==> src/rtl/alu.sv <==
// Single-cycle RV32-style ALU with registered result and branch-taken flag.
// Latency 1 cycle, one operation accepted every cycle, no backpressure.
module alu (
  input  logic        clock,
  input  logic        reset,
  input  logic [5:0]  ALU_Control,
  input  logic [31:0] operand_A,
  input  logic [31:0] operand_B,
  input  logic        branch_op,
  output logic [31:0] ALU_result,
  output logic        branch
);

  localparam logic [5:0] OP_ADD  = 6'b000000;
  localparam logic [5:0] OP_SUB  = 6'b001000;
  localparam logic [5:0] OP_SLL  = 6'b000001;
  localparam logic [5:0] OP_SRL  = 6'b000101;
  localparam logic [5:0] OP_SRA  = 6'b001101;
  localparam logic [5:0] OP_SLT  = 6'b000010;
  localparam logic [5:0] OP_SLTU = 6'b000011;
  localparam logic [5:0] OP_XOR  = 6'b000100;
  localparam logic [5:0] OP_OR   = 6'b000110;
  localparam logic [5:0] OP_AND  = 6'b000111;
  localparam logic [5:0] OP_JAL  = 6'b011111;
  localparam logic [5:0] OP_BEQ  = 6'b010000;
  localparam logic [5:0] OP_BNE  = 6'b010001;
  localparam logic [5:0] OP_BLT  = 6'b010100;
  localparam logic [5:0] OP_BGE  = 6'b010101;
  localparam logic [5:0] OP_BLTU = 6'b010110;
  localparam logic [5:0] OP_BGEU = 6'b010111;

  logic [4:0]  shamt;
  logic        lt_s;
  logic        lt_u;
  logic        eq;
  logic        cond;
  logic        is_cmp;
  logic [31:0] result_d;
  logic        branch_d;

  // Only the low five bits of B select the shift distance.
  assign shamt = operand_B[4:0];
  assign lt_s  = $signed(operand_A) < $signed(operand_B);
  assign lt_u  = operand_A < operand_B;
  assign eq    = operand_A == operand_B;

  always_comb begin
    cond   = 1'b0;
    is_cmp = 1'b0;
    case (ALU_Control)
      OP_BEQ:  begin is_cmp = 1'b1; cond = eq;    end
      OP_BNE:  begin is_cmp = 1'b1; cond = !eq;   end
      OP_BLT:  begin is_cmp = 1'b1; cond = lt_s;  end
      OP_BGE:  begin is_cmp = 1'b1; cond = !lt_s; end
      OP_BLTU: begin is_cmp = 1'b1; cond = lt_u;  end
      OP_BGEU: begin is_cmp = 1'b1; cond = !lt_u; end
      default: begin is_cmp = 1'b0; cond = 1'b0;  end
    endcase
  end

  always_comb begin
    result_d = 32'd0;
    branch_d = 1'b0;
    if (is_cmp) begin
      result_d = {31'd0, cond};
      branch_d = branch_op & cond;
    end else begin
      case (ALU_Control)
        OP_ADD: begin
          result_d = operand_A + operand_B;
          branch_d = branch_op;
        end
        OP_SUB:  result_d = operand_A - operand_B;
        OP_SLL:  result_d = operand_A << shamt;
        OP_SRL:  result_d = operand_A >> shamt;
        OP_SRA:  result_d = $unsigned($signed(operand_A) >>> shamt);
        OP_SLT:  result_d = {31'd0, lt_s};
        OP_SLTU: result_d = {31'd0, lt_u};
        OP_XOR:  result_d = operand_A ^ operand_B;
        OP_OR:   result_d = operand_A | operand_B;
        OP_AND:  result_d = operand_A & operand_B;
        OP_JAL: begin
          result_d = operand_A;
          branch_d = branch_op;
        end
        default: begin
          result_d = 32'd0;
          branch_d = 1'b0;
        end
      endcase
    end
  end

  always_ff @(posedge clock or negedge reset) begin
    if (!reset) begin
      ALU_result <= 32'd0;
      branch     <= 1'b0;
    end else begin
      ALU_result <= result_d;
      branch     <= branch_d;
    end
  end

endmodule

==> config.mk <==
export PLATFORM = asap7
export DESIGN_NAME = alu
export DESIGN_NICKNAME = d
export VERILOG_FILES = /design/src/rtl/alu.sv
export SDC_FILE = /design/constraint.sdc
export NUM_CORES = 1
export LEC_CHECK = 0
export BUFFER_PORTS_ARGS = -buffer_cell BUFx3_ASAP7_75t_R
export CORE_UTILIZATION = 60
export CORNER = TC
export CTS_BUF_LIST = BUFx2_ASAP7_75t_R
export DETAILED_ROUTE_END_ITERATION = 10
export PLACE_DENSITY_LB_ADDON = 0.15
export SLEW_MARGIN = 10
export SYNTH_ARGS = -nofsm -noshare
export SYNTH_HDL_FRONTEND = slang
export SYNTH_SLANG_ARGS = --single-unit
==> constraint.sdc <==
# times in ps, capacitances in fF
create_clock -name clock -period 595 [get_ports clock]
set_clock_uncertainty 5 [all_clocks]
set_input_delay 59.5 -clock clock [delete_from_list [all_inputs] [get_ports clock]]
set_output_delay 59.5 -clock clock [all_outputs]
set_load 2 [all_outputs]
==> run metrics, run 1 <==
worst-case clock buffer depth=2; port bufs=approximately 110; total negative slack=0 ps; CTS tree=built; Core Box Area=272.2 um^2; Synth Flop Type=DFFASRHQNx1; status=completed; final worst-path cycle share=between 80% and 90%; post-synthesis cell count=1555; DRT Pass-1 Iters=6; CTS Buf Count=5; DIE HEIGHT=~19 um; CP Class=input port to flop; die area=around 350 um^2; slowest CP cell=XNOR2x2; first-iteration detailed-routing DRC count=approximately 640; vias per inst=between 9 and 10; DRC=0; wire per inst=between 3 and 4 um; Vias=16190; Post-DRT Antenna Nets=0; sequential-to-total area share from yosys stat=roughly 7.6%; maximum VDD drop=2754 uV; cell mode on critical path=AO21x1; Worst slew margin=between 30% and 40%; Place WS=31.73 ps; Worst-path clk slew=32 ps; CTS H-tree depth=2; syn avg cell area=between 0.1 and 0.15 um^2; top cell type's share of synthesized area=9.867%; RSZ-0062 raised after global routing=false; YS warnings=1; GR Overflow Total=0; Cell Pwr Density=approximately 2600 mW/mm^2; Finish-stage setup viols=0; Area after DPL=around 170 um^2; f_max=1.965 GHz; Die Wd=~19 um; clk sink count=33; share of layout cells above drive strength 1=between 40% and 50%; critical path's largest stage delay=a little under 50 ps; Setup crit start=operand_A[11]; hold buffers post-CTS=0; Post-synth ARST share=between 90% and 100%; GR peak layer=M2; Final Cell Area=roughly 170 um^2; Ports=106; DP HPWL=approximately 4300 um; vias in the first global route=between 10000 and 15000; max-cap violations=0; FF+latch count, synth=33; Area contributors post-synth=AO21x1 9.9%, OA211x2 9.1%, OA21x2 8.5%, DFFASRHQNx1 7.6%, BUFx2 5.8%; routed wire length=roughly 5400 um; CP Capture Type=flop; Netlist cell types=42; Startpoint Class=input port; CTS root buf=BUFx2; Layout Utilization=between 60% and 70%; Worst EP required=around 640 ps; post-CTS sizing=0; nets@finish=around 1700; slew of the pin with the lowest slew margin=198.0 ps; hold crit path type=input port to async pin; cell leakage power=0.1378 uW; final hold vios=0; crit path max fanout=12; Final GP Congestion=around 0.71; grt M4 use=around 7%; grt M2 use=between 40% and 50%; WP data arrival=557 ps; post-route minimum period=approximately 500 ps; Starting Density=60.59%; Area Growth Syn to Fin=4.155%; fin. max-slew vios=0; first-pass GRT wire length=about 7700 um; largest net degree at the start of global routing=84; M3 usage=between 30% and 40%; Synth area leader=AO21x1; number of post-CTS setup repair buffers=0; gr usage total=~18%; cell breakdown of the critical path=BUFx3 -> XNOR2x2 -> AND2x2 -> AND2x2 -> AOI221x1 -> AO21x1 -> AO21x1 -> OAI21x1 -> MAJx2 -> MAJx2 -> FAx1 -> AO21x1 -> AND4x1 -> AO221x1 -> AO21x1 -> AO221x1 -> OR4x1; final setup margin=86.17 ps; Cell Rows=just over 60; Post-Syn Area=164.9 um^2; ANT cells=0
-- registers in the layout, indices dropped and copies added (netlist names) --
name,cells
ALU_result,32
branch,1
-- report_power, final --
| group | internal [uW] | leakage (uW) | switching, uW |
|---|---|---|---|
| Clock | 11.0 | 0.000512 | 23.2 |
| Combinational | 166 | 0.132 | 190 |
| Sequential | 57.2 | 0.00543 | 1.99 |
-- cells by family after synthesis --
logic type      share of synthesized area (%)
simple gates                            26.23
buf+inv                                 9.620
fa+ha+maj                               5.066
flops                                   7.586
xor+xnor                                6.711
compound gates                          44.76
other cells                           0.02653
-- layer usage --
layer | share of wire (%) | wire, um
M6 | 0.056 | 3
M2 | 32 | 1692
M4 | 19 | 1046
M5 | 3.1 | 165
M7 | 0 | 0
M3 | 46 | 2457
-- layout by cell type, fill, tap and decap left out, types with 5 or more instances in the layout --
master / instances
AND2x2: 103
AND3x1: 48
AND4x1: 21
AO211x2: 5
AO21x1: 186
AO221x1: 35
AO31x2: 9
AO32x1: 5
AOI211x1: 16
AOI21x1: 29
AOI221x1: 5
AOI22x1: 6
BUFx2: 6
BUFx3: 128
DFFASRHQNx1: 33
INVx1: 128
MAJx2: 59
NAND2x1: 94
NOR2x1: 48
NOR3x1: 6
OA211x2: 129
OA21x2: 137
OA222x2: 6
OA22x2: 15
OAI21x1: 42
OAI22x1: 9
OR2x2: 36
OR3x1: 93
OR4x1: 19
TIEHIx1: 33
XNOR2x2: 47
XOR2x2: 22
-- critical path: cells and delay by family --
family	cells	cell delay, ps
adders and majority gates	3	83
AOI/OAI and AO/OA	8	233
xor gates and xnor gates	1	49
buffers and inverters	1	26
and+or+nand+nor	4	101
-- worst paths after layout --
| check | cells past startpoint | slack [ps] | end |
|---|---|---|---|
| max | 17 | 86 | ALU_result[0] |
| min | 1 | 4 | ALU_result[27] |
| max in group asynchronous | 1 | 547 | ALU_result[10] |
| min in group clock | 2 | 6 | branch |
-- synthesized netlist by cell type, types with 15 or more instances --
library cell  instances
AND2x2              103
AND3x1               48
AND4x1               21
AO21x1              186
AO221x1              35
AOI211x1             16
AOI21x1              29
BUFx2               132
DFFASRHQNx1          33
INVx1               130
MAJx2                59
NAND2x1              94
NOR2x1               48
OA211x2             129
OA21x2              137
OA22x2               15
OAI21x1              42
OR2x2                36
OR3x1                93
OR4x1                19
XNOR2x2              47
XOR2x2               22
-- stage by stage --
stage               hold slack (ps)  instances  power [uW]
floorplan                     33.34       1587       347.9
global placement              68.88       1703       407.0
detailed placement            68.79       1703       407.9
CTS                           4.414       1711       441.6
global route                  2.256       1711       459.1
finish                        3.699       1711       448.8
-- area by class of cell --
| class | instances | area (um^2) |
|---|---|---|
| clock buffer | 6 | 0.4374 |
| clock inverter | 2 | 0.1166 |
| fill | 1632 | 100.4 |
| inverter | 130 | 5.715 |
| multi-input combinational | 1255 | 136.5 |
| sequential | 33 | 12.51 |
| tap | 122 | 3.558 |
| tie | 33 | 1.443 |
| timing repair buffer | 130 | 11.49 |
No activity file was read; power rests on OpenSTA's default activity.
==> run 2, diff against run 1 <==
--- a/config.mk
+++ b/config.mk
@@ -10,7 +10,7 @@
 export CORNER = TC
 export CTS_BUF_LIST = BUFx2_ASAP7_75t_R
 export DETAILED_ROUTE_END_ITERATION = 10
-export PLACE_DENSITY_LB_ADDON = 0.15
+export PLACE_DENSITY = 0.82
 export SLEW_MARGIN = 10
 export SYNTH_ARGS = -nofsm -noshare
 export SYNTH_HDL_FRONTEND = slang
==> run 2 against run 1 <==
Sequential power is essentially flat; sequential cell count is the same; first-iteration DRC count grew 5.9%; hold slack gained 0.28 ps; worst setup slack lost 3.7 ps; fmax shrank 0.71%; via count grew 1.1%; clock power is essentially flat; utilization is essentially flat; critical path type unchanged; critical endpoint unchanged.
==> run metrics, run 2 (same netlist as run 1, synthesis figures left out) <==
status=completed; fin. max-slew vios=0; final hold vios=0; DIE HEIGHT=18.58 um; first-pass GRT wire length=7509 um; Top delay family on crit path=compound AO/OA/AOI/OAI gates; Worst-path clk slew=31 ps; M2 WL=around 1500 um; Area Growth Syn to Fin=4.076%; Cell Pwr Density=between 2000 and 3000 mW/mm^2; total negative slack=0 ps; fillers=1500; Vias=16380; port bufs=between 100 and 150; Cell Rows=61; share of layout cells above drive strength 1=between 40 and 50%; DRC=0; post-route minimum period=512.5 ps; vias in the first global route=~14000; post-CTS sizing=0; commonest non-fill, non-tap cells in the layout=186 x AO21x1, 137 x OA21x2, 129 x INVx1, 129 x OA211x2, 125 x BUFx3; Startpoint Class=input port; Worst slew margin=about 28%; GR Overflow Total=0; CTS H-tree depth=2; final worst-path cycle share=86.13%; DP HPWL=roughly 4100 um; Starting Density=between 60% and 70%; cell leakage power=about 0.14 uW; Ports=roughly 110; Post-DRT Antenna Nets=0; RSZ-0062 raised after global routing=false; CP Class=input port to flop; gr usage total=roughly 17%; DRT Pass-1 Iters=6; biggest regs=ALU_result: 32 flops, branch: 1 flops; largest net degree at the start of global routing=138; crit path max fanout=9; largest register by flop count=ALU_result; hold crit path type=input port to async pin; WP data arrival=~560 ps; Core Box Area=272.2 um^2; number of post-CTS setup repair buffers=0; M3 WL=between 2000 and 2500 um; cell mode on critical path=AO21x1; first-iteration detailed-routing DRC count=677; ANT cells=0; worst-case clock buffer depth=2; maximum VDD drop=about 2300 uV; Buf/Inv on CP=1; CP Capture Type=flop; wire per inst=between 3 and 4 um; slowest CP cell=XNOR2x2; WHS=3.974 ps; clk sink count=33; slew of the pin with the lowest slew margin=roughly 230 ps; commonest non-fill, non-tap cell in the layout=AO21x1; critical path's largest stage delay=44 ps; Die Wd=around 19 um; f_max=slightly below 2 GHz; routed wire length=between 5000 and 6000 um; CTS tree=built; CTS Buf Count=5; hold buffers post-CTS=0; Finish-stage setup viols=0; Largest register FFs=32; max-cap violations=0; nets@finish=approximately 1700; CTS root buf=BUFx2; cell breakdown of the critical path=BUFx3 -> XNOR2x2 -> AND2x2 -> AO32x1 -> AOI221x1 -> AO21x1 -> AO21x1 -> OAI21x1 -> MAJx2 -> MAJx2 -> FAx1 -> AO21x1 -> AND4x1 -> AO221x1 -> AO21x1 -> AO221x1 -> OR4x1; Worst EP required=around 640 ps; Final GP Congestion=0.6982; Routed M4 length=about 1100 um; vias per inst=9.583; die area=approximately 350 um^2
-- run 2: cell count changes in the layout (fill, tap and decap cells not counted), sizes merged --
cell | before | now
BUF | 136 | 134
-- run 2: layout make-up --
class / instances / area [um^2] / area share [%]
tap: 122 / 3.558 / 2.073
inverter: 130 / 5.701 / 3.322
clock inverter: 2 / 0.1166 / 0.06796
tie: 33 / 1.443 / 0.8411
timing repair buffer: 128 / 11.37 / 6.626
clock buffer: 6 / 0.4374 / 0.2549
multi-input combinational: 1255 / 136.5 / 79.53
sequential: 33 / 12.51 / 7.289
-- run 2: final timing paths --
kind	cells after the start	end	slack, ps	from
worst max-delay path	17	ALU_result[0]	83	operand_B[10]
worst min-delay path	1	ALU_result[21]	4	reset
max in group asynchronous	1	ALU_result[6]	549	reset
min in group clock	2	branch	9	branch_op
-- run 2: layer usage --
layer  part of all wire (%)  track usage (%)
M2                       28            38.88
M4                       21            7.286
M6                     0.23                0
M7                    0.019          0.08229
M5                      4.1            4.624
M3                       46            33.87
-- run 2: power breakdown --
part | internal, uW | leakage, uW | total, uW | switching (uW)
Sequential | 57.2 | 0.00543 | 59.3 | 2.06
Combinational | 166 | 0.132 | 354 | 188
Clock | 11.0 | 0.000512 | 34.3 | 23.3
-- run 2: stage by stage --
step | total power (uW) | cell area (um^2) | instances | setup slack [ps] | utilization (%)
2_1_floorplan | 347.9 | 166.3 | 1587 | 62.20 | -
3_3_place_gp | 404.0 | 171.1 | 1701 | 36.37 | 62.86
3_5_place_dp | 406.5 | 171.1 | 1701 | 34.25 | 62.86
4_1_cts | 440.1 | 171.6 | 1709 | 91.62 | 63.06
5_1_grt | 457.8 | 171.6 | 1709 | 83.17 | 63.06
6_report | 448.0 | 171.6 | 1709 | 82.51 | 63.06
==> run 3, diff against run 2 <==
--- a/config.mk
+++ b/config.mk
@@ -6,11 +6,11 @@
 export NUM_CORES = 1
 export LEC_CHECK = 0
 export BUFFER_PORTS_ARGS = -buffer_cell BUFx3_ASAP7_75t_R
-export CORE_UTILIZATION = 60
+export CORE_UTILIZATION = 30
 export CORNER = TC
 export CTS_BUF_LIST = BUFx2_ASAP7_75t_R
 export DETAILED_ROUTE_END_ITERATION = 10
-export PLACE_DENSITY = 0.82
+export MAX_ROUTING_LAYER = M5
 export SLEW_MARGIN = 10
 export SYNTH_ARGS = -nofsm -noshare
 export SYNTH_HDL_FRONTEND = slang
==> constraint.sdc (replaced) <==
# times in ps, capacitances in fF
create_clock -name clock -period 525 [get_ports clock]
set_clock_uncertainty 5 [all_clocks]
set_input_delay 52.5 -clock clock [delete_from_list [all_inputs] [get_ports clock]]
set_output_delay 52.5 -clock clock [all_outputs]
set_load 2 [all_outputs]
==> run 3 against run 2 <==
Non-clock buffer count rose by 74; final cell count increased by 7.3%; largest cell class unchanged; global-route usage fell by 3.8 points; clock power rose by 21%; first-iteration DRC count down 16%; hold slack improved by 6.6 ps; cell area rose by 4.8%; critical path depth did not move; utilization shrank 30 points; worst setup slack got worse by 29 ps; sequential cell count unchanged.
==> run metrics, run 3 (same netlist as run 1, synthesis figures left out) <==
Area Growth Syn to Fin=9.054%; largest register by flop count=ALU_result; CTS root buf=BUFx2; Placed Cells=1823; Die Wd=around 25 um; die area=between 600 and 700 um^2; M3 WL=around 2900 um; Worst EP required=approximately 570 ps; Routed M4 length=between 700 and 800 um; slew of the pin with the lowest slew margin=around 260 ps; hold crit path type=input port to async pin; CTS H-tree depth=2; DP HPWL=4757 um; Core Box Area=542.9 um^2; DRC=0; CP Class=input port to flop; clk sink count=33; crit path max fanout=4; first-iteration detailed-routing DRC count=~570; nets@finish=1736; Finish-stage setup viols=0; total negative slack=0 ps; vias per inst=between 8 and 9; Worst-path clk slew=approximately 34 ps; cell leakage power=about 0.15 uW; maximum VDD drop=roughly 900 uV; Cell Rows=between 80 and 90; ANT cells=0; largest net degree at the start of global routing=approximately 100; DIE HEIGHT=between 20 and 30 um; port bufs=~110; biggest regs=ALU_result: 32 flops, branch: 1 flops; Vias=roughly 16000; GR Overflow Total=0; gr usage total=between 10% and 20%; Ports=about 110; M2 WL=between 1500 and 2000 um; DRT Pass-1 Iters=4; final std cells w/o fill=approximately 1800; CTS Buf Count=5; vias in the first global route=around 14000; Startpoint Class=input port; Worst slew margin=19.71%; Largest register FFs=32; wire per inst=3.183 um; worst-case clock buffer depth=2; max-cap violations=0; Final GP Congestion=0.7902; CTS tree=built; Post-DRT Antenna Nets=0; status=completed; Starting Density=30.37%; post-route minimum period=about 470 ps; final hold vios=0; routed wire length=just under 6000 um; CP Capture Type=flop; fin. max-slew vios=0; WP data arrival=521 ps; commonest non-fill, non-tap cell in the layout=BUFx3; first-pass GRT wire length=8308 um; commonest non-fill, non-tap cells in the layout=193 x BUFx3, 186 x AO21x1, 137 x OA21x2, 129 x OA211x2, 128 x INVx1; WHS=around 11 ps; final worst-path cycle share=between 80% and 90%; post-CTS sizing=0; share of layout cells above drive strength 1=47.50%; Cell Pwr Density=2948 mW/mm^2; f_max=about 2.1 GHz; RSZ-0062 raised after global routing=false
run 3: cell types whose count changed in the layout (fill, tap and decap cells not counted):
cell	before	now
BUFx2	6	8
BUFx6f	3	6
BUFx10	0	1
INVx2	3	4
INVx1	129	128
BUFx3	125	193
run 3: through the flow:
stage	setup slack (ps)	cell area, um^2	total power [uW]	util [%]
floorplan	0.9259	166.3	394.2	-
global placement	-0.6419	179.1	481.6	32.99
detailed placement	-1.570	179.1	482.7	32.99
CTS	64.81	179.8	525.3	33.12
global route	51.69	179.8	545.5	33.12
finish	53.82	179.8	530.1	33.12
run 3: final cells by class:
class | instances | area (um^2)
Clock inverter | 2 | 0.1166
Sequential cell | 33 | 12.51
Tie cell | 33 | 1.443
Tap cell | 172 | 5.016
Fill cell | 2665 | 363.1
Timing Repair Buffer | 202 | 18.11
Inverter | 130 | 5.715
Clock buffer | 6 | 0.4374
Multi-Input combinational cell | 1255 | 136.5
run 3: worst max path at each step:
| stage | slack [ps] | endpoint | startpoint |
|---|---|---|---|
| 2_1_floorplan | 0.9 | ALU_result[0] | operand_A[10] |
| 3_3_place_gp | -0.6 | ALU_result[0] | operand_B[9] |
| 3_5_place_dp | -2 | ALU_result[0] | operand_A[9] |
| 4_1_cts | 65 | ALU_result[0] | operand_A[9] |
| 5_1_grt | 52 | ALU_result[0] | operand_A[9] |
| 6_report | 54 | ALU_result[0] | operand_B[9] |
run 3: worst max-delay path, stage by stage:
cell and delay, ps:
BUFx3 16, XNOR2x2 34, AND2x2 23, AO32x1 28
AOI221x1 23, AO21x1 38, AO21x1 33, OAI21x1 24
MAJx2 29, MAJx2 25, FAx1 25, AO21x1 31
AND4x1 17, AO221x1 30, AO21x1 22, AO221x1 32
OR4x1 33
run 3: layer usage:
| metal | GRT usage, % | vias up | part of all wire, % |
|---|---|---|---|
| M1 | - | 5846 | - |
| M2 | 22.12 | 9010 | 33 |
| M3 | 21.77 | 1379 | 49 |
| M4 | 3.532 | 155 | 13 |
| M5 | 2.932 | 0 | 4.3 |
| M6 | - | 0 | 0 |
| M7 | - | - | 0 |
run 3: what timing repair did:
item,4_1_cts,5_1_grt
setup buffers,0,0
hold buffers,2,0
endpoints found under the hold margin,25,0
run 3: power breakdown:
part | internal [uW] | total [uW] | switching (uW) | leakage, uW
Clock | 12.4 | 41.6 | 29.2 | 0.000512
Sequential | 64.8 | 67.1 | 2.36 | 0.00543
Combinational | 203 | 421 | 218 | 0.140
Total | 281 | 530 | 249 | 0.146
